Note: the PDK is modified. The flow below ran on IHP SG13G2 with a modified .lib file, in which the cells' delays, pin capacitances and power were randomly rescaled. The results are therefore not those of the original IHP SG13G2. The other PDK files (.lef, .gds, wire RC) are unchanged.

===== config.mk =====
export PLATFORM = ihp-sg13g2
export DESIGN_NAME = instr_queue_mw_flat
export DESIGN_NICKNAME = d
export VERILOG_FILES = /design/src/rtl/instr_queue_mw_if.sv /design/src/rtl/instr_queue_mw.sv /design/src/flat_wrapper.sv
export SDC_FILE = /design/constraint.sdc
export NUM_CORES = 2
export LEC_CHECK = 0
export BUFFER_PORTS_ARGS = -buffer_cell sg13g2_buf_4
export CORE_MARGIN = 25
export CORE_UTILIZATION = 50
export DETAILED_ROUTE_END_ITERATION = 8
export GPL_ROUTABILITY_DRIVEN = 0
export LIB_FILES = /design/modified/sg13g2_stdcell_typ_1p20V_25C.lib
export PLACE_DENSITY = 0.73
export SYNTH_ARGS = -nofsm -noshare
export SYNTH_HDL_FRONTEND = slang
export SYNTH_SLANG_ARGS = --single-unit

===== constraint.sdc =====
create_clock -name clk -period 2.5 [get_ports clk]
set_input_delay 0.125 -clock clk [delete_from_list [all_inputs] [get_ports clk]]
set_output_delay 0.125 -clock clk [all_outputs]
set_load 0.02 [all_outputs]

===== src/rtl/instr_queue_mw_if.sv =====
`default_nettype none
// ----------------------------------------------------------------------------
// instr_queue_mw_if : fetch/decode-side bundle of the multi-width instr queue
// Rev 1.0
// ----------------------------------------------------------------------------
interface instr_queue_mw_if #(
  parameter int DEPTH   = 16,
  parameter int FETCH_W = 2,
  parameter int ISSUE_W = 2,
  parameter int EXP_W   = 3
);
  localparam int CW   = $clog2(DEPTH) + 1;
  localparam int RC_W = $clog2(ISSUE_W + 1);

  logic                       flush;
  logic                       flush_keep_slot;
  logic                       branch_last;
  logic [FETCH_W-1:0]         write_en;
  logic [32*FETCH_W-1:0]      write_data;
  logic [32*FETCH_W-1:0]      write_addr;
  logic [EXP_W*FETCH_W-1:0]   write_exp;
  logic [RC_W-1:0]            read_count;
  logic [ISSUE_W-1:0]         out_valid;
  logic [32*ISSUE_W-1:0]      out_data;
  logic [32*ISSUE_W-1:0]      out_addr;
  logic [EXP_W*ISSUE_W-1:0]   out_exp;
  logic                       out_delay_slot;
  logic [CW-1:0]              count;
  logic                       empty;
  logic                       full;
  logic [63:0]                retired;

  modport master (
    output flush, flush_keep_slot, branch_last, write_en, write_data,
           write_addr, write_exp, read_count,
    input  out_valid, out_data, out_addr, out_exp, out_delay_slot,
           count, empty, full, retired
  );

  modport slave (
    input  flush, flush_keep_slot, branch_last, write_en, write_data,
           write_addr, write_exp, read_count,
    output out_valid, out_data, out_addr, out_exp, out_delay_slot,
           count, empty, full, retired
  );
endinterface
`default_nettype wire


===== src/rtl/instr_queue_mw.sv =====
`default_nettype none
// ----------------------------------------------------------------------------
// instr_queue_mw : multi-width fetch->decode instruction queue with delay-slot
//                  capture on branch flush and a retired-instruction counter
// Rev 1.0
// ----------------------------------------------------------------------------
module instr_queue_mw #(
  parameter int DEPTH   = 16,
  parameter int FETCH_W = 2,
  parameter int ISSUE_W = 2,
  parameter int EXP_W   = 3
) (
  input  logic             clk,
  input  logic             rst,
  instr_queue_mw_if.slave  bus
);
  localparam int PW   = $clog2(DEPTH);
  localparam int CW   = PW + 1;
  localparam int RC_W = $clog2(ISSUE_W + 1);
  localparam int NW_W = $clog2(FETCH_W + 1);

  typedef enum logic [1:0] {
    ST_NORMAL    = 2'd0,
    ST_SLOT_WAIT = 2'd1,
    ST_SLOT_HELD = 2'd2
  } state_e;

  state_e             state_q, state_d;
  logic [31:0]        mem_data_q [DEPTH];
  logic [31:0]        mem_addr_q [DEPTH];
  logic [EXP_W-1:0]   mem_exp_q  [DEPTH];
  logic [PW-1:0]      rp_q, rp_d, wp_q, wp_d;
  logic [CW-1:0]      count_q, count_d;
  logic               flag_q, flag_d;
  logic [63:0]        retired_q, retired_d;
  logic [31:0]        slot_data_q, slot_addr_q;
  logic [EXP_W-1:0]   slot_exp_q;
  logic               slot_we, slot_from_write;

  logic [NW_W-1:0]    w_nw, w_nq;
  logic [FETCH_W:0]   w_we_ext;
  logic               w_thermo, w_full, w_accept, w_shift;
  logic [RC_W-1:0]    w_nvalid, w_nr;
  logic [PW-1:0]      w_rp1;
  logic [PW-1:0]      w_rd_idx [ISSUE_W];
  logic [PW-1:0]      w_wr_idx [FETCH_W];
  logic [FETCH_W-1:0] w_lane_we;
  logic [31:0]        w_slot_data, w_slot_addr;
  logic [EXP_W-1:0]   w_slot_exp;

  always_comb begin
    w_nw = '0;
    for (int i = 0; i < FETCH_W; i++) w_nw = w_nw + NW_W'(bus.write_en[i]);
  end

  // x & (x+1) == 0 holds exactly for 0..01..1 patterns
  assign w_we_ext = {1'b0, bus.write_en};
  assign w_thermo = ((w_we_ext + {{FETCH_W{1'b0}}, 1'b1}) & w_we_ext) == '0;
  assign w_full   = (CW'(DEPTH) - count_q) < CW'(FETCH_W);
  assign w_accept = w_thermo & ~w_full & ~bus.flush;
  assign w_shift  = (state_q == ST_SLOT_WAIT) & w_accept & bus.write_en[0];
  assign w_nq     = w_accept ? (w_nw - NW_W'(w_shift)) : '0;
  assign w_rp1    = rp_q + PW'(1);

  always_comb begin
    w_nvalid = '0;
    case (state_q)
      ST_NORMAL:    w_nvalid = (count_q >= CW'(ISSUE_W)) ? RC_W'(ISSUE_W) : RC_W'(count_q);
      ST_SLOT_HELD: w_nvalid = RC_W'(1);
      default:      w_nvalid = '0;
    endcase
  end

  assign w_nr = (bus.read_count < w_nvalid) ? bus.read_count : w_nvalid;

  generate
    for (genvar g = 0; g < ISSUE_W; g++) begin : g_rd_idx
      assign w_rd_idx[g] = rp_q + PW'(g);
    end
    for (genvar g = 0; g < FETCH_W; g++) begin : g_wr_lane
      assign w_wr_idx[g]  = wp_q + PW'(g) - PW'(w_shift);
      // In SLOT_WAIT lane 0 goes to the slot register, not the queue
      assign w_lane_we[g] = (g == 0) ? (w_accept & bus.write_en[g] & ~w_shift)
                                     : (w_accept & bus.write_en[g]);
    end
  endgenerate

  always_ff @(posedge clk) begin
    for (int i = 0; i < FETCH_W; i++) begin
      if (w_lane_we[i]) begin
        mem_data_q[w_wr_idx[i]] <= bus.write_data[i*32 +: 32];
        mem_addr_q[w_wr_idx[i]] <= bus.write_addr[i*32 +: 32];
        mem_exp_q[w_wr_idx[i]]  <= bus.write_exp[i*EXP_W +: EXP_W];
      end
    end
  end

  assign w_slot_data = slot_from_write ? bus.write_data[31:0]   : mem_data_q[w_rp1];
  assign w_slot_addr = slot_from_write ? bus.write_addr[31:0]   : mem_addr_q[w_rp1];
  assign w_slot_exp  = slot_from_write ? bus.write_exp[EXP_W-1:0] : mem_exp_q[w_rp1];

  always_comb begin
    state_d         = state_q;
    rp_d            = rp_q;
    wp_d            = wp_q;
    count_d         = count_q;
    flag_d          = flag_q;
    retired_d       = retired_q;
    slot_we         = 1'b0;
    slot_from_write = 1'b0;
    if (bus.flush) begin
      rp_d    = '0;
      wp_d    = '0;
      count_d = '0;
      flag_d  = 1'b0;
      if (!bus.flush_keep_slot) begin
        state_d = ST_NORMAL;
      end else if (count_q >= CW'(2)) begin
        slot_we = 1'b1;
        state_d = ST_SLOT_HELD;
      end else if (bus.write_en[0]) begin
        slot_we         = 1'b1;
        slot_from_write = 1'b1;
        state_d         = ST_SLOT_HELD;
      end else begin
        state_d = ST_SLOT_WAIT;
      end
    end else begin
      wp_d = wp_q + PW'(w_nq);
      case (state_q)
        ST_NORMAL: begin
          rp_d      = rp_q + PW'(w_nr);
          count_d   = count_q + CW'(w_nq) - CW'(w_nr);
          retired_d = retired_q + 64'(w_nr);
          if (w_nr != '0) flag_d = bus.branch_last;
        end
        ST_SLOT_WAIT: begin
          count_d = count_q + CW'(w_nq);
          if (w_shift) begin
            slot_we         = 1'b1;
            slot_from_write = 1'b1;
            state_d         = ST_SLOT_HELD;
          end
        end
        ST_SLOT_HELD: begin
          count_d = count_q + CW'(w_nq);
          if (w_nr != '0) begin
            retired_d = retired_q + 64'(w_nr);
            flag_d    = bus.branch_last;
            state_d   = ST_NORMAL;
          end
        end
        default: state_d = ST_NORMAL;
      endcase
    end
  end

  always_ff @(posedge clk or posedge rst) begin
    if (rst) state_q <= ST_NORMAL;
    else     state_q <= state_d;
  end

  always_ff @(posedge clk or posedge rst) begin
    if (rst) begin
      rp_q        <= '0;
      wp_q        <= '0;
      count_q     <= '0;
      flag_q      <= 1'b0;
      retired_q   <= '0;
      slot_data_q <= '0;
      slot_addr_q <= '0;
      slot_exp_q  <= '0;
    end else begin
      rp_q      <= rp_d;
      wp_q      <= wp_d;
      count_q   <= count_d;
      flag_q    <= flag_d;
      retired_q <= retired_d;
      if (slot_we) begin
        slot_data_q <= w_slot_data;
        slot_addr_q <= w_slot_addr;
        slot_exp_q  <= w_slot_exp;
      end
    end
  end

  always_comb begin
    bus.out_valid = '0;
    bus.out_data  = '0;
    bus.out_addr  = '0;
    bus.out_exp   = '0;
    case (state_q)
      ST_NORMAL: begin
        for (int i = 0; i < ISSUE_W; i++) begin
          if (CW'(i) < count_q) begin
            bus.out_valid[i]                 = 1'b1;
            bus.out_data[i*32 +: 32]         = mem_data_q[w_rd_idx[i]];
            bus.out_addr[i*32 +: 32]         = mem_addr_q[w_rd_idx[i]];
            bus.out_exp[i*EXP_W +: EXP_W]    = mem_exp_q[w_rd_idx[i]];
          end
        end
      end
      ST_SLOT_HELD: begin
        bus.out_valid[0]          = 1'b1;
        bus.out_data[31:0]        = slot_data_q;
        bus.out_addr[31:0]        = slot_addr_q;
        bus.out_exp[EXP_W-1:0]    = slot_exp_q;
      end
      default: ;
    endcase
  end

  assign bus.out_delay_slot = (state_q == ST_SLOT_HELD) | ((state_q == ST_NORMAL) & flag_q);
  assign bus.count          = count_q;
  assign bus.empty          = (count_q == '0);
  assign bus.full           = w_full;
  assign bus.retired        = retired_q;
endmodule
`default_nettype wire


===== src/flat_wrapper.sv =====
// flat-port wrapper written by rule: the top's interface ports become plain ports
module instr_queue_mw_flat 
#(
  parameter int DEPTH   = 16,
  parameter int FETCH_W = 2,
  parameter int ISSUE_W = 2,
  parameter int EXP_W   = 3
)
  (clk, rst, bus_flush, bus_flush_keep_slot, bus_branch_last, bus_write_en, bus_write_data, bus_write_addr, bus_write_exp, bus_read_count, bus_out_valid, bus_out_data, bus_out_addr, bus_out_exp, bus_out_delay_slot, bus_count, bus_empty, bus_full, bus_retired);
  instr_queue_mw_if #(.DEPTH(DEPTH), .FETCH_W(FETCH_W), .ISSUE_W(ISSUE_W), .EXP_W(EXP_W)) bus_i ();
  input  logic clk;
  input  logic rst;
  input wire logic [$bits(bus_i.flush)-1:0] bus_flush;
  input wire logic [$bits(bus_i.flush_keep_slot)-1:0] bus_flush_keep_slot;
  input wire logic [$bits(bus_i.branch_last)-1:0] bus_branch_last;
  input wire logic [$bits(bus_i.write_en)-1:0] bus_write_en;
  input wire logic [$bits(bus_i.write_data)-1:0] bus_write_data;
  input wire logic [$bits(bus_i.write_addr)-1:0] bus_write_addr;
  input wire logic [$bits(bus_i.write_exp)-1:0] bus_write_exp;
  input wire logic [$bits(bus_i.read_count)-1:0] bus_read_count;
  output wire logic [$bits(bus_i.out_valid)-1:0] bus_out_valid;
  output wire logic [$bits(bus_i.out_data)-1:0] bus_out_data;
  output wire logic [$bits(bus_i.out_addr)-1:0] bus_out_addr;
  output wire logic [$bits(bus_i.out_exp)-1:0] bus_out_exp;
  output wire logic [$bits(bus_i.out_delay_slot)-1:0] bus_out_delay_slot;
  output wire logic [$bits(bus_i.count)-1:0] bus_count;
  output wire logic [$bits(bus_i.empty)-1:0] bus_empty;
  output wire logic [$bits(bus_i.full)-1:0] bus_full;
  output wire logic [$bits(bus_i.retired)-1:0] bus_retired;
  assign bus_i.flush = bus_flush;
  assign bus_i.flush_keep_slot = bus_flush_keep_slot;
  assign bus_i.branch_last = bus_branch_last;
  assign bus_i.write_en = bus_write_en;
  assign bus_i.write_data = bus_write_data;
  assign bus_i.write_addr = bus_write_addr;
  assign bus_i.write_exp = bus_write_exp;
  assign bus_i.read_count = bus_read_count;
  assign bus_out_valid = bus_i.out_valid;
  assign bus_out_data = bus_i.out_data;
  assign bus_out_addr = bus_i.out_addr;
  assign bus_out_exp = bus_i.out_exp;
  assign bus_out_delay_slot = bus_i.out_delay_slot;
  assign bus_count = bus_i.count;
  assign bus_empty = bus_i.empty;
  assign bus_full = bus_i.full;
  assign bus_retired = bus_i.retired;
  instr_queue_mw #(.DEPTH(DEPTH), .FETCH_W(FETCH_W), .ISSUE_W(ISSUE_W), .EXP_W(EXP_W)) u_core (.clk(clk), .rst(rst), .bus(bus_i));
endmodule

===== ihp-sg13g2_excerpts/config.mk =====
# Excerpt of ihp-sg13g2/config.mk
# A value set with ?= is a default, which the design's own settings replace.
export DONT_USE_CELLS += \
sg13g2_lgcp_1 \
sg13g2_sighold \
sg13g2_slgcp_1 \
sg13g2_dfrbp_2
export CORE_MARGIN ?= 17.5
export PLACE_DENSITY ?= 0.65
export MIN_ROUTING_LAYER    ?= Metal2
export MAX_ROUTING_LAYER    ?= Metal5

===== ihp-sg13g2_excerpts/tech.lef =====
# Excerpt of ihp-sg13g2/lef/sg13g2_tech.lef
LAYER Metal2
  TYPE ROUTING ;
  DIRECTION VERTICAL ;
  PITCH 0.48 ;
  WIDTH 0.20 ;
END Metal2
LAYER Metal3
  TYPE ROUTING ;
  DIRECTION HORIZONTAL ;
  PITCH 0.42 ;
  WIDTH 0.20 ;
END Metal3
LAYER Metal4
  TYPE ROUTING ;
  DIRECTION VERTICAL ;
  PITCH 0.48 ;
  WIDTH 0.20 ;
END Metal4
LAYER Metal5
  TYPE ROUTING ;
  DIRECTION HORIZONTAL ;
  PITCH 0.42 ;
  WIDTH 0.20 ;
END Metal5
# Excerpt of ihp-sg13g2/lef/sg13g2_stdcell.lef
SITE CoreSite
  CLASS CORE ;
  SIZE 0.48 BY 3.78 ;
END CoreSite

===== ihp-sg13g2_excerpts/setRC.tcl =====
# Excerpt of ihp-sg13g2/setRC.tcl
# Resistance in kohm and capacitance in pF, per um of wire. Final timing uses extracted values instead.
set_layer_rc -layer Metal2 -resistance 2.53519E-03 -capacitance 1.69121E-04
set_layer_rc -layer Metal3 -resistance 1.54329E-03 -capacitance 1.82832E-04
set_layer_rc -layer Metal4 -resistance 6.31424E-04 -capacitance 1.66454E-04
set_layer_rc -layer Metal5 -resistance 6.84051E-04 -capacitance 8.57431E-05
set_wire_rc -signal -resistance 2.07259E-03 -capacitance 1.73072E-04
set_wire_rc -clock -resistance 2.48603E-03 -capacitance 1.44812E-04

===== ihp-sg13g2_excerpts/modified/cells.lib =====
/* modified .lib: these are not the original PDK's values */
/* Excerpt of the modified library that the flow read. Cells: for some kinds of gate, the type with
   the most total area after synthesis. It also covers part of the worst setup path after layout.
   Delay tables are given for some arcs of that path, cut to the rows and columns near its slews and
   loads. Of an arc's conditions, only those that set its delay on the path are kept. Further tables
   are examples, with their first few index points only. Everything else is left out. */
/* /design/modified/sg13g2_stdcell_typ_1p20V_25C.lib (modified) */
library (sg13g2_stdcell_typ_1p20V_25C) {
  delay_model : table_lookup;
  capacitive_load_unit (1,pf);
  leakage_power_unit : "1pW";
  time_unit : "1ns";
  voltage_unit : "1V";
  nom_voltage : 1.2;
  power_lut_template (POWER_7x7ds1) {
    variable_1 : input_transition_time;
    variable_2 : total_output_net_capacitance;
  }
  lu_table_template (TIMING_DELAY_7x7ds1) {
    variable_1 : input_net_transition;
    variable_2 : total_output_net_capacitance;
  }
  power_lut_template (passive_POWER_7x1ds1) {
    variable_1 : input_transition_time;
  }
  cell (sg13g2_a21oi_1) {
    area : 9.072;
    pin (Y) {
      direction : "output";
      function : "!((A1*A2)+B1)";
      timing () {
        related_pin : "A2";
        timing_sense : negative_unate;
        timing_type : combinational;
        cell_fall (TIMING_DELAY_7x7ds1) {
          index_1 ("0.0966, 0.174, 0.3294");
          index_2 ("0.001, 0.0234");
          values ( \
            "0.0964585, 0.233525", \
            "0.121636, 0.276538", \
            "0.156655, 0.347472" \
          );
        }
      }
      timing () {
        related_pin : "B1";
        timing_sense : negative_unate;
        timing_type : combinational;
        when : "(A1 * !A2)";
        cell_fall (TIMING_DELAY_7x7ds1) {
          index_1 ("0.0966, 0.174");
          index_2 ("0.001, 0.0234, 0.039");
          values ( \
            "0.0585845, 0.160296, 0.210515", \
            "0.0740044, 0.206175, 0.265052" \
          );
        }
      }
    }
    pin (A1) {
      direction : "input";
      capacitance : 0.00250155;
      rise_capacitance : 0.00247831;
      fall_capacitance : 0.00252479;
    }
    pin (A2) {
      direction : "input";
      capacitance : 0.00253108;
      rise_capacitance : 0.00256953;
      fall_capacitance : 0.00249262;
    }
    pin (B1) {
      direction : "input";
      capacitance : 0.00238898;
      rise_capacitance : 0.0024475;
      fall_capacitance : 0.00233047;
    }
  }
  cell (sg13g2_a22oi_1) {
    area : 10.8486;
    cell_leakage_power : 195.8;
    pin (Y) {
      direction : "output";
      function : "!((A1*A2)+(B1*B2))";
      internal_power () {
        related_pin : "B2";
        rise_power (POWER_7x7ds1) {
          index_1 ("0.0186, 0.0966, 0.174");
          index_2 ("0.001, 0.0234");
          values ( \
            "0.00273246, 0.00299048", \
            "0.00245284, 0.00275172", \
            "0.00250818, 0.00273122" \
          );
        }
      }
    }
    pin (A1) {
      direction : "input";
      capacitance : 0.002576;
      rise_capacitance : 0.00255687;
      fall_capacitance : 0.00259512;
    }
    pin (A2) {
      direction : "input";
      capacitance : 0.00256942;
      rise_capacitance : 0.00261206;
      fall_capacitance : 0.00252679;
    }
    pin (B1) {
      direction : "input";
      capacitance : 0.00252143;
      rise_capacitance : 0.00263529;
      fall_capacitance : 0.00240758;
    }
    pin (B2) {
      direction : "input";
      capacitance : 0.00250277;
      rise_capacitance : 0.0025554;
      fall_capacitance : 0.00245016;
    }
  }
  cell (sg13g2_and2_1) {
    area : 9.072;
    cell_leakage_power : 112.84;
    pin (X) {
      direction : "output";
      function : "(A*B)";
      timing () {
        related_pin : "A";
        timing_sense : positive_unate;
        timing_type : combinational;
        cell_rise (TIMING_DELAY_7x7ds1) {
          index_1 ("0.0186, 0.0966, 0.174");
          index_2 ("0.001, 0.0234, 0.039");
          values ( \
            "0.0749162, 0.152643, 0.202027", \
            "0.111291, 0.190117, 0.239415", \
            "0.13516, 0.21492, 0.264474" \
          );
        }
      }
    }
    pin (A) {
      direction : "input";
      capacitance : 0.00246628;
      rise_capacitance : 0.00246804;
      fall_capacitance : 0.00246452;
    }
    pin (B) {
      direction : "input";
      capacitance : 0.00246004;
      rise_capacitance : 0.00251181;
      fall_capacitance : 0.00240826;
    }
  }
  cell (sg13g2_buf_4) {
    area : 14.5152;
    pin (X) {
      direction : "output";
      function : "A";
      timing () {
        related_pin : "A";
        timing_sense : positive_unate;
        timing_type : combinational;
        cell_fall (TIMING_DELAY_7x7ds1) {
          index_1 ("0.0186, 0.0966");
          index_2 ("0.001, 0.0936, 0.156");
          values ( \
            "0.0711868, 0.144376, 0.184747", \
            "0.113823, 0.188163, 0.228712" \
          );
        }
      }
    }
    pin (A) {
      direction : "input";
      capacitance : 0.00418343;
      rise_capacitance : 0.0043609;
      fall_capacitance : 0.00400597;
    }
  }
  cell (sg13g2_buf_8) {
    area : 23.5872;
    cell_leakage_power : 616.494;
    pin (X) {
      direction : "output";
      function : "A";
      timing () {
        related_pin : "A";
        timing_sense : positive_unate;
        timing_type : combinational;
        cell_rise (TIMING_DELAY_7x7ds1) {
          index_1 ("0.0186, 0.0966, 0.174");
          index_2 ("0.001, 0.1872");
          values ( \
            "0.0636923, 0.146731", \
            "0.106793, 0.191172", \
            "0.134835, 0.221452" \
          );
        }
      }
    }
    pin (A) {
      direction : "input";
      capacitance : 0.00967933;
      rise_capacitance : 0.009841;
      fall_capacitance : 0.00951767;
    }
  }
  cell (sg13g2_dfrbpq_1) {
    area : 48.9888;
    cell_leakage_power : 500.306;
    pin (Q) {
      direction : "output";
      function : "IQ";
    }
    pin (CLK) {
      direction : "input";
      capacitance : 0.00210496;
      rise_capacitance : 0.00225671;
      fall_capacitance : 0.00192791;
      internal_power () {
        rise_power (passive_POWER_7x1ds1) {
          index_1 ("0.0186, 0.0966, 0.174");
          values ( \
            "0.0101631, 0.00980766, 0.00983195" \
          );
        }
      }
    }
    pin (D) {
      direction : "input";
      capacitance : 0.00107891;
      rise_capacitance : 0.00107124;
      fall_capacitance : 0.00108659;
    }
    pin (RESET_B) {
      direction : "input";
      capacitance : 0.00386586;
      rise_capacitance : 0.00387341;
      fall_capacitance : 0.00385957;
    }
    ff (IQ,IQN) {
      clear : "RESET_B'";
      clocked_on : "CLK";
      next_state : "D";
    }
  }
  cell (sg13g2_dfrbpq_2) {
    area : 50.8032;
    pin (Q) {
      direction : "output";
      function : "IQ";
      timing () {
        related_pin : "CLK";
        timing_sense : non_unate;
        timing_type : rising_edge;
        cell_rise (TIMING_DELAY_7x7ds1) {
          index_1 ("0.0186, 0.0966, 0.174");
          index_2 ("0.001, 0.0468, 0.078");
          values ( \
            "0.144032, 0.205751, 0.243211", \
            "0.176324, 0.238035, 0.275467", \
            "0.198415, 0.260112, 0.297509" \
          );
        }
      }
    }
    pin (CLK) {
      direction : "input";
      capacitance : 0.00211209;
      rise_capacitance : 0.00226409;
      fall_capacitance : 0.00193474;
    }
    pin (D) {
      direction : "input";
      capacitance : 0.00108169;
      rise_capacitance : 0.00107413;
      fall_capacitance : 0.00108926;
    }
    pin (RESET_B) {
      direction : "input";
      capacitance : 0.00389935;
      rise_capacitance : 0.00390722;
      fall_capacitance : 0.00389279;
    }
    ff (IQ,IQN) {
      clear : "RESET_B'";
      clocked_on : "CLK";
      next_state : "D";
    }
  }
  cell (sg13g2_inv_1) {
    area : 5.4432;
    cell_leakage_power : 56.0728;
    pin (Y) {
      direction : "output";
      function : "!(A)";
      timing () {
        related_pin : "A";
        timing_sense : negative_unate;
        timing_type : combinational;
        cell_rise (TIMING_DELAY_7x7ds1) {
          index_1 ("0.0186, 0.0966, 0.174");
          index_2 ("0.001, 0.0234");
          values ( \
            "0.0141896, 0.0585789", \
            "0.027485, 0.0878915", \
            "0.0341269, 0.111111" \
          );
        }
      }
    }
    pin (A) {
      direction : "input";
      capacitance : 0.00237998;
      rise_capacitance : 0.00242294;
      fall_capacitance : 0.00233704;
    }
  }
  cell (sg13g2_mux4_1) {
    area : 38.1024;
    cell_leakage_power : 604.468;
    pin (X) {
      direction : "output";
      function : "(A0*(!S0*!S1))+(A1*(S0*!S1))+(A2*(!S0*S1))+(A3*(S0*S1))";
      timing () {
        related_pin : "A0";
        timing_sense : positive_unate;
        timing_type : combinational;
        cell_rise (TIMING_DELAY_7x7ds1) {
          index_1 ("0.0186, 0.0966, 0.174");
          index_2 ("0.001, 0.0234");
          values ( \
            "0.130618, 0.206316", \
            "0.161924, 0.23775", \
            "0.188103, 0.26483" \
          );
        }
      }
      internal_power () {
        related_pin : "S1";
        rise_power (POWER_7x7ds1) {
          index_1 ("0.0186, 0.0966, 0.174");
          index_2 ("0.001, 0.0234, 0.039");
          values ( \
            "0.00699028, 0.00727153, 0.00731449", \
            "0.00726608, 0.00760673, 0.00762911", \
            "0.00752171, 0.00777936, 0.00784704" \
          );
        }
      }
    }
    pin (A0) {
      direction : "input";
      capacitance : 0.00300499;
      rise_capacitance : 0.00305195;
      fall_capacitance : 0.00295803;
    }
    pin (A1) {
      direction : "input";
      capacitance : 0.00298052;
      rise_capacitance : 0.00302459;
      fall_capacitance : 0.00293646;
    }
    pin (A2) {
      direction : "input";
      capacitance : 0.00300353;
      rise_capacitance : 0.00304862;
      fall_capacitance : 0.00295844;
    }
    pin (A3) {
      direction : "input";
      capacitance : 0.00307023;
      rise_capacitance : 0.00311406;
      fall_capacitance : 0.0030264;
    }
    pin (S0) {
      direction : "input";
      capacitance : 0.00890868;
      rise_capacitance : 0.0106171;
      fall_capacitance : 0.00720025;
    }
    pin (S1) {
      direction : "input";
      capacitance : 0.00541949;
      rise_capacitance : 0.00547916;
      fall_capacitance : 0.00535982;
    }
  }
  cell (sg13g2_nand2_1) {
    area : 7.2576;
    cell_leakage_power : 80.4331;
    pin (Y) {
      direction : "output";
      function : "!(A*B)";
      timing () {
        related_pin : "A";
        timing_sense : negative_unate;
        timing_type : combinational;
        cell_rise (TIMING_DELAY_7x7ds1) {
          index_1 ("0.0186, 0.0966, 0.174");
          index_2 ("0.001, 0.0234");
          values ( \
            "0.0199918, 0.0764371", \
            "0.0384609, 0.113971", \
            "0.0476778, 0.143711" \
          );
        }
      }
    }
    pin (A) {
      direction : "input";
      capacitance : 0.0031168;
      rise_capacitance : 0.00316185;
      fall_capacitance : 0.00307176;
    }
    pin (B) {
      direction : "input";
      capacitance : 0.00321637;
      rise_capacitance : 0.00334371;
      fall_capacitance : 0.00308902;
    }
  }
  cell (sg13g2_nor2_1) {
    area : 7.2576;
    cell_leakage_power : 94.5328;
    pin (Y) {
      direction : "output";
      function : "!(A+B)";
      timing () {
        related_pin : "B";
        timing_sense : negative_unate;
        timing_type : combinational;
        cell_fall (TIMING_DELAY_7x7ds1) {
          index_1 ("0.0966, 0.174, 0.3294");
          index_2 ("0.001, 0.0234");
          values ( \
            "0.0311015, 0.0862423", \
            "0.0392714, 0.110993", \
            "0.0495858, 0.148002" \
          );
        }
      }
    }
    pin (A) {
      direction : "input";
      capacitance : 0.00337515;
      rise_capacitance : 0.00334352;
      fall_capacitance : 0.00340679;
    }
    pin (B) {
      direction : "input";
      capacitance : 0.00324016;
      rise_capacitance : 0.00332197;
      fall_capacitance : 0.00315833;
    }
  }
  cell (sg13g2_o21ai_1) {
    area : 9.072;
    cell_leakage_power : 117.775;
    pin (Y) {
      direction : "output";
      function : "!((A1+A2)*B1)";
      timing () {
        related_pin : "A2";
        timing_sense : negative_unate;
        timing_type : combinational;
        cell_rise (TIMING_DELAY_7x7ds1) {
          index_1 ("0.0966, 0.174");
          index_2 ("0.001, 0.0234");
          values ( \
            "0.103719, 0.297351", \
            "0.12808, 0.338418" \
          );
        }
      }
    }
    pin (A1) {
      direction : "input";
      capacitance : 0.00276467;
      rise_capacitance : 0.00284063;
      fall_capacitance : 0.00268871;
    }
    pin (A2) {
      direction : "input";
      capacitance : 0.00273929;
      rise_capacitance : 0.00289258;
      fall_capacitance : 0.002586;
    }
    pin (B1) {
      direction : "input";
      capacitance : 0.0026319;
      rise_capacitance : 0.00270569;
      fall_capacitance : 0.0025581;
    }
  }
  cell (sg13g2_or3_1) {
    area : 12.7008;
    cell_leakage_power : 130.458;
    pin (X) {
      direction : "output";
      function : "(A+B+C)";
      timing () {
        related_pin : "A";
        timing_sense : positive_unate;
        timing_type : combinational;
        cell_rise (TIMING_DELAY_7x7ds1) {
          index_1 ("0.0186, 0.0966");
          index_2 ("0.001, 0.0234");
          values ( \
            "0.0555185, 0.113689", \
            "0.0906801, 0.14919" \
          );
        }
      }
    }
    pin (A) {
      direction : "input";
      capacitance : 0.00204944;
      rise_capacitance : 0.0020578;
      fall_capacitance : 0.00204109;
    }
    pin (B) {
      direction : "input";
      capacitance : 0.00199683;
      rise_capacitance : 0.00202586;
      fall_capacitance : 0.0019678;
    }
    pin (C) {
      direction : "input";
      capacitance : 0.00189843;
      rise_capacitance : 0.00197452;
      fall_capacitance : 0.00182236;
    }
  }
  cell (sg13g2_tiehi) {
    area : 7.2576;
    cell_leakage_power : 51.6788;
    pin (L_HI) {
      direction : "output";
      function : "1";
    }
  }
  cell (sg13g2_xnor2_1) {
    area : 14.5152;
    cell_leakage_power : 190.872;
    pin (Y) {
      direction : "output";
      function : "!(A^B)";
      timing () {
        related_pin : "A";
        timing_sense : non_unate;
        timing_type : combinational;
        cell_rise (TIMING_DELAY_7x7ds1) {
          index_1 ("0.0186, 0.0966");
          index_2 ("0.001, 0.0234, 0.039");
          values ( \
            "0.0712589, 0.244204, 0.362015", \
            "0.107339, 0.286344, 0.404631" \
          );
        }
      }
    }
    pin (A) {
      direction : "input";
      capacitance : 0.00500339;
      rise_capacitance : 0.00503293;
      fall_capacitance : 0.00497385;
    }
    pin (B) {
      direction : "input";
      capacitance : 0.0045286;
      rise_capacitance : 0.00454755;
      fall_capacitance : 0.00450964;
    }
  }
}

(results with the modified .lib)
Word level (Yosys, flattened, before mapping)
Memory sizes are Yosys's and may differ from the RTL's.
Index checks and enable logic that the tools add are counted.
{ "word_totals": {"register_bits": 147, "mem_bits_rw": 1072, "in_bits": 143, "out_inout_bits": 208, "elab_cells": 116, "n_memories": 3} }
{ "classes": {"addsub": 13, "magnitude_cmp": 5, "eq_ne": 6, "muxes": 53, "bitwise": 13, "n_reduce_logical": 14} }
{ "memory_table": {"columns": ["memory", "words", "width", "read_ports", "rd_clocked_by_memory_dff", "wr", "line_no", "source"], "rows": [
  ["u_core.mem_addr_q", 16, 32, 2, 0, 2, "instr_queue_mw.sv:30", "logic [31:0] mem_addr_q [DEPTH];"],
  ["u_core.mem_data_q", 16, 32, 2, 0, 2, "instr_queue_mw.sv:29", "logic [31:0] mem_data_q [DEPTH];"],
  ["u_core.mem_exp_q", 16, 3, 2, 0, 2, "instr_queue_mw.sv:31", "logic [EXP_W-1:0] mem_exp_q [DEPTH];"]
]} }
{ "op_table": {"columns": ["op", "n"], "rows": [
  ["$mux W32", 8],
  ["$pmux W32 S2", 2],
  ["$pmux W64 S2", 1],
  ["$add A64 B2 Y64", 1],
  ["$mux W64", 1],
  ["$mux W1", 19],
  ["$mux W2", 9],
  ["$mux W3", 4],
  ["$mux W4", 3],
  ["$lt A1 B5 Y1 const A", 2],
  ["$pmux W5 S2", 1],
  ["$reduce_bool A2 Y1", 5],
  ["$add A4 B1 Y4 const B", 2],
  ["$add A4 B2 Y4", 2],
  ["$and A1 B1 Y1", 8],
  ["$sub A4 B1 Y4", 2],
  ["$ne A3 B2 Y1 const B", 2],
  ["$pmux W2 S3", 1],
  ["$pmux W3 S2", 1],
  ["$reduce_and A3 Y1", 2],
  ["$add A5 B2 Y5", 1],
  ["$ge A5 B2 Y1 const B", 1],
  ["$logic_not A5 Y1", 1],
  ["$lt A5 B2 Y1 const B", 1],
  ["21 further kinds", 24]
]} }

Depth between registers and ports, before layout
{ "depth": {"depth_word": 13, "mapped_depth": 15, "depth_no_buf": 8} }

Least setup slack after synthesis
Ideal clock, no wire load.
{ "synth_timing": {"path_kind": "register to register", "from": "register u_core.count_q[3], in the netlist u_core.bus.count[3]", "to": "memory u_core.mem_addr_q[14][2]", "setup_ns": 0.104, "t_arrival_ns": 1.891, "t_required_ns": 2.396, "slack_ns": 0.505, "path_stages_with_launch": 14, "n_path_buf": 7, "synth_period_minus_slack_ns": 1.995, "path_cell_list": "dfrbpq_1 > buf_8 > and3_2 > buf_8 > a221oi_1 > buf_8 > nand2_2 > or2_1 > buf_8 > a221oi_1 > buf_4 > buf_16 > buf_16 > mux2_1"} }
{ "synth_rtl": {"columns": ["item", "line_no", "source"], "rows": [
  ["start: declaration", "instr_queue_mw.sv:33", "logic [CW-1:0] count_q, count_d;"],
  ["start signal: assignment", "instr_queue_mw.sv:176", "count_q <= count_d;"],
  ["end: declaration", "instr_queue_mw.sv:30", null]
]} }

Worst setup path in the final report
{ "layout_timing": {"from": "register u_core.rp_q[1]", "to": "output port bus_out_data[63]"} }
{ "layout_via": {"elab_chain_len": 4} }
{ "layout_rtl": {"columns": ["item", "line_no", "source"], "rows": [
  ["start: declaration", "instr_queue_mw.sv:32", "logic [PW-1:0] rp_q, rp_d, wp_q, wp_d;"],
  ["start signal: assignment", "instr_queue_mw.sv:174", "rp_q <= rp_d;"],
  ["$add A4 B1 Y4", "instr_queue_mw.sv:78", "assign w_rd_idx[g] = rp_q + PW'(g);"],
  ["$mem_v2 Z16 W32", null, null],
  ["$mux W32", "instr_queue_mw.sv:195", "if (CW'(i) < count_q) begin"],
  ["$mux W32", "instr_queue_mw.sv:192", "case (state_q)"],
  ["end: declaration", "flat_wrapper.sv:22", "output wire logic [$bits(bus_i.out_data)-1:0] bus_out_data;"]
]} }
No other way between the ends.

The excerpt's cells in the synthesized netlist
{ "synth_cells_by_type": {"columns": ["cell_type", "n", "area_um2"], "rows": [
  ["dfrbpq_1", 1219, 59717.3],
  ["mux4_1", 465, 17717.6],
  ["a22oi_1", 575, 6237.9],
  ["a21oi_1", 617, 5597.4],
  ["o21ai_1", 595, 5397.8],
  ["nand2_1", 586, 4253.0],
  ["buf_8", 162, 3821.1],
  ["buf_4", 196, 2845.0],
  ["inv_1", 485, 2640.0],
  ["nor2_1", 340, 2467.6],
  ["and2_1", 149, 1351.7],
  ["xnor2_1", 65, 943.5],
  ["or3_1", 8, 101.6],
  ["tiehi", 1, 7.3],
  ["types not in the excerpt (26)", 1820, 23238.8],
  ["all cells", 7283, 136337.7]
]} }

Cell delays on the worst setup path of the routed design
Extracted parasitics: loads include the wires, and delays are computed at the effective capacitance, not at the whole load.
{ "layout_path_start": {"path_kind": "register to output", "launch_clk_at_ns": 0.5180} }
{ "layout_arcs": {"columns": ["cell_type", "pins", "edge_in_out", "wire_delay_in_ns", "input_slew_ns", "load_cap_pF", "arc_delay_ns"], "rows": [
  ["dfrbpq_2", "CLK->Q", "rise->rise", 0.0000, 0.0277, 0.0627, 0.2282],
  ["buf_8", "A->X", "rise->rise", 0.0008, 0.1149, 0.0593, 0.1394],
  ["buf_1", "A->X", "rise->rise", 0.0005, 0.0508, 0.0083, 0.0967],
  ["nor2b_1", "B_N->Y", "rise->rise", 0.0000, 0.0492, 0.0470, 0.2531],
  ["a21oi_1", "A2->Y", "rise->fall", 0.0004, 0.2840, 0.0063, 0.1891],
  ["o21ai_1", "A2->Y", "fall->rise", 0.0001, 0.1144, 0.0053, 0.1472],
  ["a21oi_1", "B1->Y", "rise->fall", 0.0000, 0.1163, 0.0137, 0.1246],
  ["a221oi_1", "B1->Y", "fall->rise", 0.0003, 0.1336, 0.0071, 0.2501],
  ["buf_1", "A->X", "rise->rise", 0.0001, 0.2145, 0.0422, 0.2630],
  ["nor2_1", "B->Y", "rise->fall", 0.0021, 0.2026, 0.0061, 0.0586],
  ["buf_4", "A->X", "fall->fall", 0.0001, 0.0478, 0.0310, 0.1105]
]} }
{ "layout_path_end": {"t_arrival_ns": 2.3840, "t_required_ns": 2.3750, "slack_ns": -0.0090} }

(results with the modified .lib)
==> key figures <==
Worst setup path
  • Crit path kind: reg2out
  • Critical Path AT: 2.38 ns
  • CP required: 2.38 ns
  • R2r startpoint: u_core.bus.count[3]
  • Startpoint type of the worst setup path: register
  • Reg2reg setup slack: 0.04 ns
  • Max FO, Critical Path: 7
  • Worst r2r path cells: 11
  • Worst setup path endpoint: bus_out_data[63]
  • Origin of the worst setup path: u_core.rp_q[1]
  • Reg2reg end: u_core.mem_data_q[7][14]
  • CP endpoint kind: output pin

Global route
  • Tot GR Track Use: 14.81%
  • First-pass GRT wire length: 550.9 mm
  • Largest net degree at the start of global routing: 17
  • Grt ovf: 0
  • Vias in the first global route: between 60000 and 70000
  • Initial antenna violation count: 1

Final layout
  • FF+latch area: 0.05973 mm^2
  • Filler Cells Inserted: 12940
  • Area Growth Syn to Fin: 21.19%
  • Nets: about 9500
  • Layout cell share with drive strength beyond 1: 14.62%
  • Final instance area: 0.1653 mm^2
  • Multi-input gate area: 0.06249 mm^2
  • Core Util, Final: 61.16%

Outcome
  • Status: finished with violations
  • Failing checks: fanout limit, setup timing

Synthesis
  • Simple-gate share of the synthesized area: 8.753%
  • Most numerous cell in the Yosys netlist: dfrbpq_1
  • Most instantiated cells after synthesis: dfrbpq_1, mux2_1, a21oi_1
  • Post-synth top flop: dfrbpq_1
  • Synth Warn #: 1
  • Top post-synthesis cells by area: dfrbpq_1, mux4_1, mux2_1
  • Area of the mapped netlist: 0.1364 mm^2
  • Flops & latches, synth: 1219
  • Register area share after synthesis: between 40 and 50%
  • Xor and xnor fraction of the mapped netlist area: 0.8517%
  • Main combinational cell family by area after synthesis: multiplexers
  • Count of different cell masters after synthesis: 40
  • Compound-Gate Fraction of Synth Area: between 10% and 20%
  • Synth area leader: dfrbpq_1
  • Synth Area per Inst: around 19 um^2
  • Synth top area share: approximately 44%
  • Mapped Cells: 7283
  • Mux contribution to synthesized area: between 20% and 30%

Detailed routing
  • DR vias: 66340
  • Wirelength per Cell: 41.78 um
  • Antenna-violating nets left: 0
  • Routed WL: 393.1 mm
  • 1st-iter DRT viols: 6051
  • DR vias/cell: 7.050
  • Drt first pass iters: 5
  • DRC: 0

STA
  • FMAX: around 400 MHz
  • Max-fanout violation count: 2
  • Final setup fails: 1
  • Clock skew: 0.06504 ns
  • Worst slew margin: 67.58%
  • Final period utilization: 100.4%
  • Final Hold Vio Count: 0
  • Worst-margin pin slew: 0.8129 ns
  • RSZ-0062 raised after global routing: true
  • Final worst setup slack: -0.009017 ns
  • Final Critical Period: 2.509 ns
  • Slew Viols, Final: 0

CTS
  • # clock sinks: 1219
  • CTS max path bufs: 4
  • CTS tree: done
  • Clock Latency Late Sink: 0.57 ns
  • Clk root buf: buf_16
  • Num CTS Buffers: just over 200
  • H-tree lvl count: 5
  • Clock transition at the registers of the reported paths: 0.03 ns

Power
  • PwrDens: approximately 410 mW/mm^2
  • Sw Share: 28.16%
  • Cell-internal power: 48370 uW
  • Leak: 7.363 uW
  • Seq pwr share: 46.0%
  • Peak supply drop: 0.01687 V
  • Clk pwr share: ~23%
  • Comb pwr share: 31.3%
  • Psw: 18970 uW

Worst hold path
  • Hold WC Path Type: reg2reg

Placement
  • IO Port Bufs: 350
  • Placed cell areas: 0.1487 mm^2
  • DP Wirelength: 301.7 mm

Floorplanning
  • Core area: about 0.27 mm^2
  • I/O Pins: 351
  • Rows: 137
  • Number of tapcells: 0
  • Die area: 0.3274 mm^2
  • Initial core utilization: 50.47%
  • Die Wd: 572.2 um
  • Die span in y: 572.2 um

Job
  • Max_cap viols: 0
[worst min path at each step]
| stage | from | depth (start not counted) | end |
|---|---|---|---|
| after floorplan | u_core.slot_addr_q[0] | 2 | u_core.slot_addr_q[0] |
| after global placement | u_core.slot_addr_q[21] | 2 | u_core.slot_addr_q[21] |
| after detailed placement | u_core.slot_data_q[9] | 2 | u_core.slot_data_q[9] |
| after CTS | bus_write_en[1] | 6 | u_core.bus.count[0] |
| after global routing | bus_write_data[52] | 3 | u_core.mem_data_q[2][20] |
| final | u_core.slot_data_q[1] | 2 | u_core.slot_data_q[1] |
[critical path, cell delays in order (launching register included)]
cell and delay (ns):
dfrbpq_2 0.23, buf_8 0.14, buf_1 0.10, nor2b_1 0.25, a21oi_1 0.19, o21ai_1 0.15
a21oi_1 0.12, a221oi_1 0.25, buf_1 0.26, nor2_1 0.06, buf_4 0.11
[kinds of logic (layout without fill, tap and decap cells)]
family	Yosys count	in the layout
AND/OR/NAND/NOR	1474	1474
other	1	1074
XOR/XNOR	80	80
multiplexers	1182	1182
AO/OA/AOI/OAI	1869	1869
buffers and inverters	1458	2512
flip-flops	1219	1219
[area by class of cell]
cell class	instances	area share [%]
multi-input combinational	4605	37.82
antenna	2	0.006588
clock buffer	210	5.751
sequential	1219	36.14
inverter	486	1.611
tie	1072	4.708
timing repair buffer	1816	13.96
[flip-flops by register name, summed over array words and instances, names as in the netlist]
name and flops:
u_core.flag_q 1, u_core.mem_exp_q 48, u_core.slot_data_q 32, u_core.mem_addr_q 512
u_core.state_q 2, u_core.slot_exp_q 3, u_core.wp_q 4, u_core.bus.count 5
u_core.slot_addr_q 32, u_core.rp_q 4, u_core.mem_data_q 512, u_core.bus.retired 64
[metrics by stage]
stage | setup slack (ns) | hold WS [ns] | power [uW] | instances | setup TNS (ns)
finish | -0.009017 | 0.2508 | 67350 | 9410 | -0.009017
global route | -0.1503 | 0.01488 | 69560 | 9408 | -4.210
CTS | -0.05616 | 0.0005051 | 66090 | 9314 | -0.08474
detailed placement | -0.2622 | 0.2445 | 50400 | 8924 | -35.33
global placement | -0.2794 | 0.2394 | 49760 | 8924 | -38.41
floorplan | 0.5051 | 0.2314 | 43300 | 8354 | 0
[power groups by stage]
stage	clock (uW)	combinational, uW	sequential, uW
after floorplan	0	13100	30200
after global routing	15900	22500	31200
after global placement	0	18900	30900
final	15300	21100	31000
after CTS	15200	20100	30900
after detailed placement	0	19300	31100
[what timing repair did]
| item | in CTS | in global routing |
|---|---|---|
| gates resized for setup | 275 | 393 |
| endpoints found under the hold margin | 1115 | 7 |
| gates cloned | 0 | 0 |
| pin swaps | 32 | 74 |
| setup buffers | 36 | 96 |
| hold buffers | 145 | 2 |
| endpoints found under the setup margin | 526 | 830 |
[metal layers]
layer,GRT usage [%],share of wire [%],wire [um]
Metal2,33.85,45,177900
Metal3,24.21,45,176200
Metal4,1.913,9.2,36220
Metal5,0.2606,0.72,2819
[cells in the final DEF (no fill, tap or decap), types with 196 or more instances in the layout]
cell type and count:
buf_16 235, buf_8 196, mux2_1 715, mux4_1 465, a22oi_1 575, nand2_1 582
tiehi 1072, inv_1 481, buf_2 331, a21oi_1 582, buf_4 522, buf_1 595
dfrbpq_1 1213, o21ai_1 595, nor2_1 333
Power figures use the tool's default switching activity.
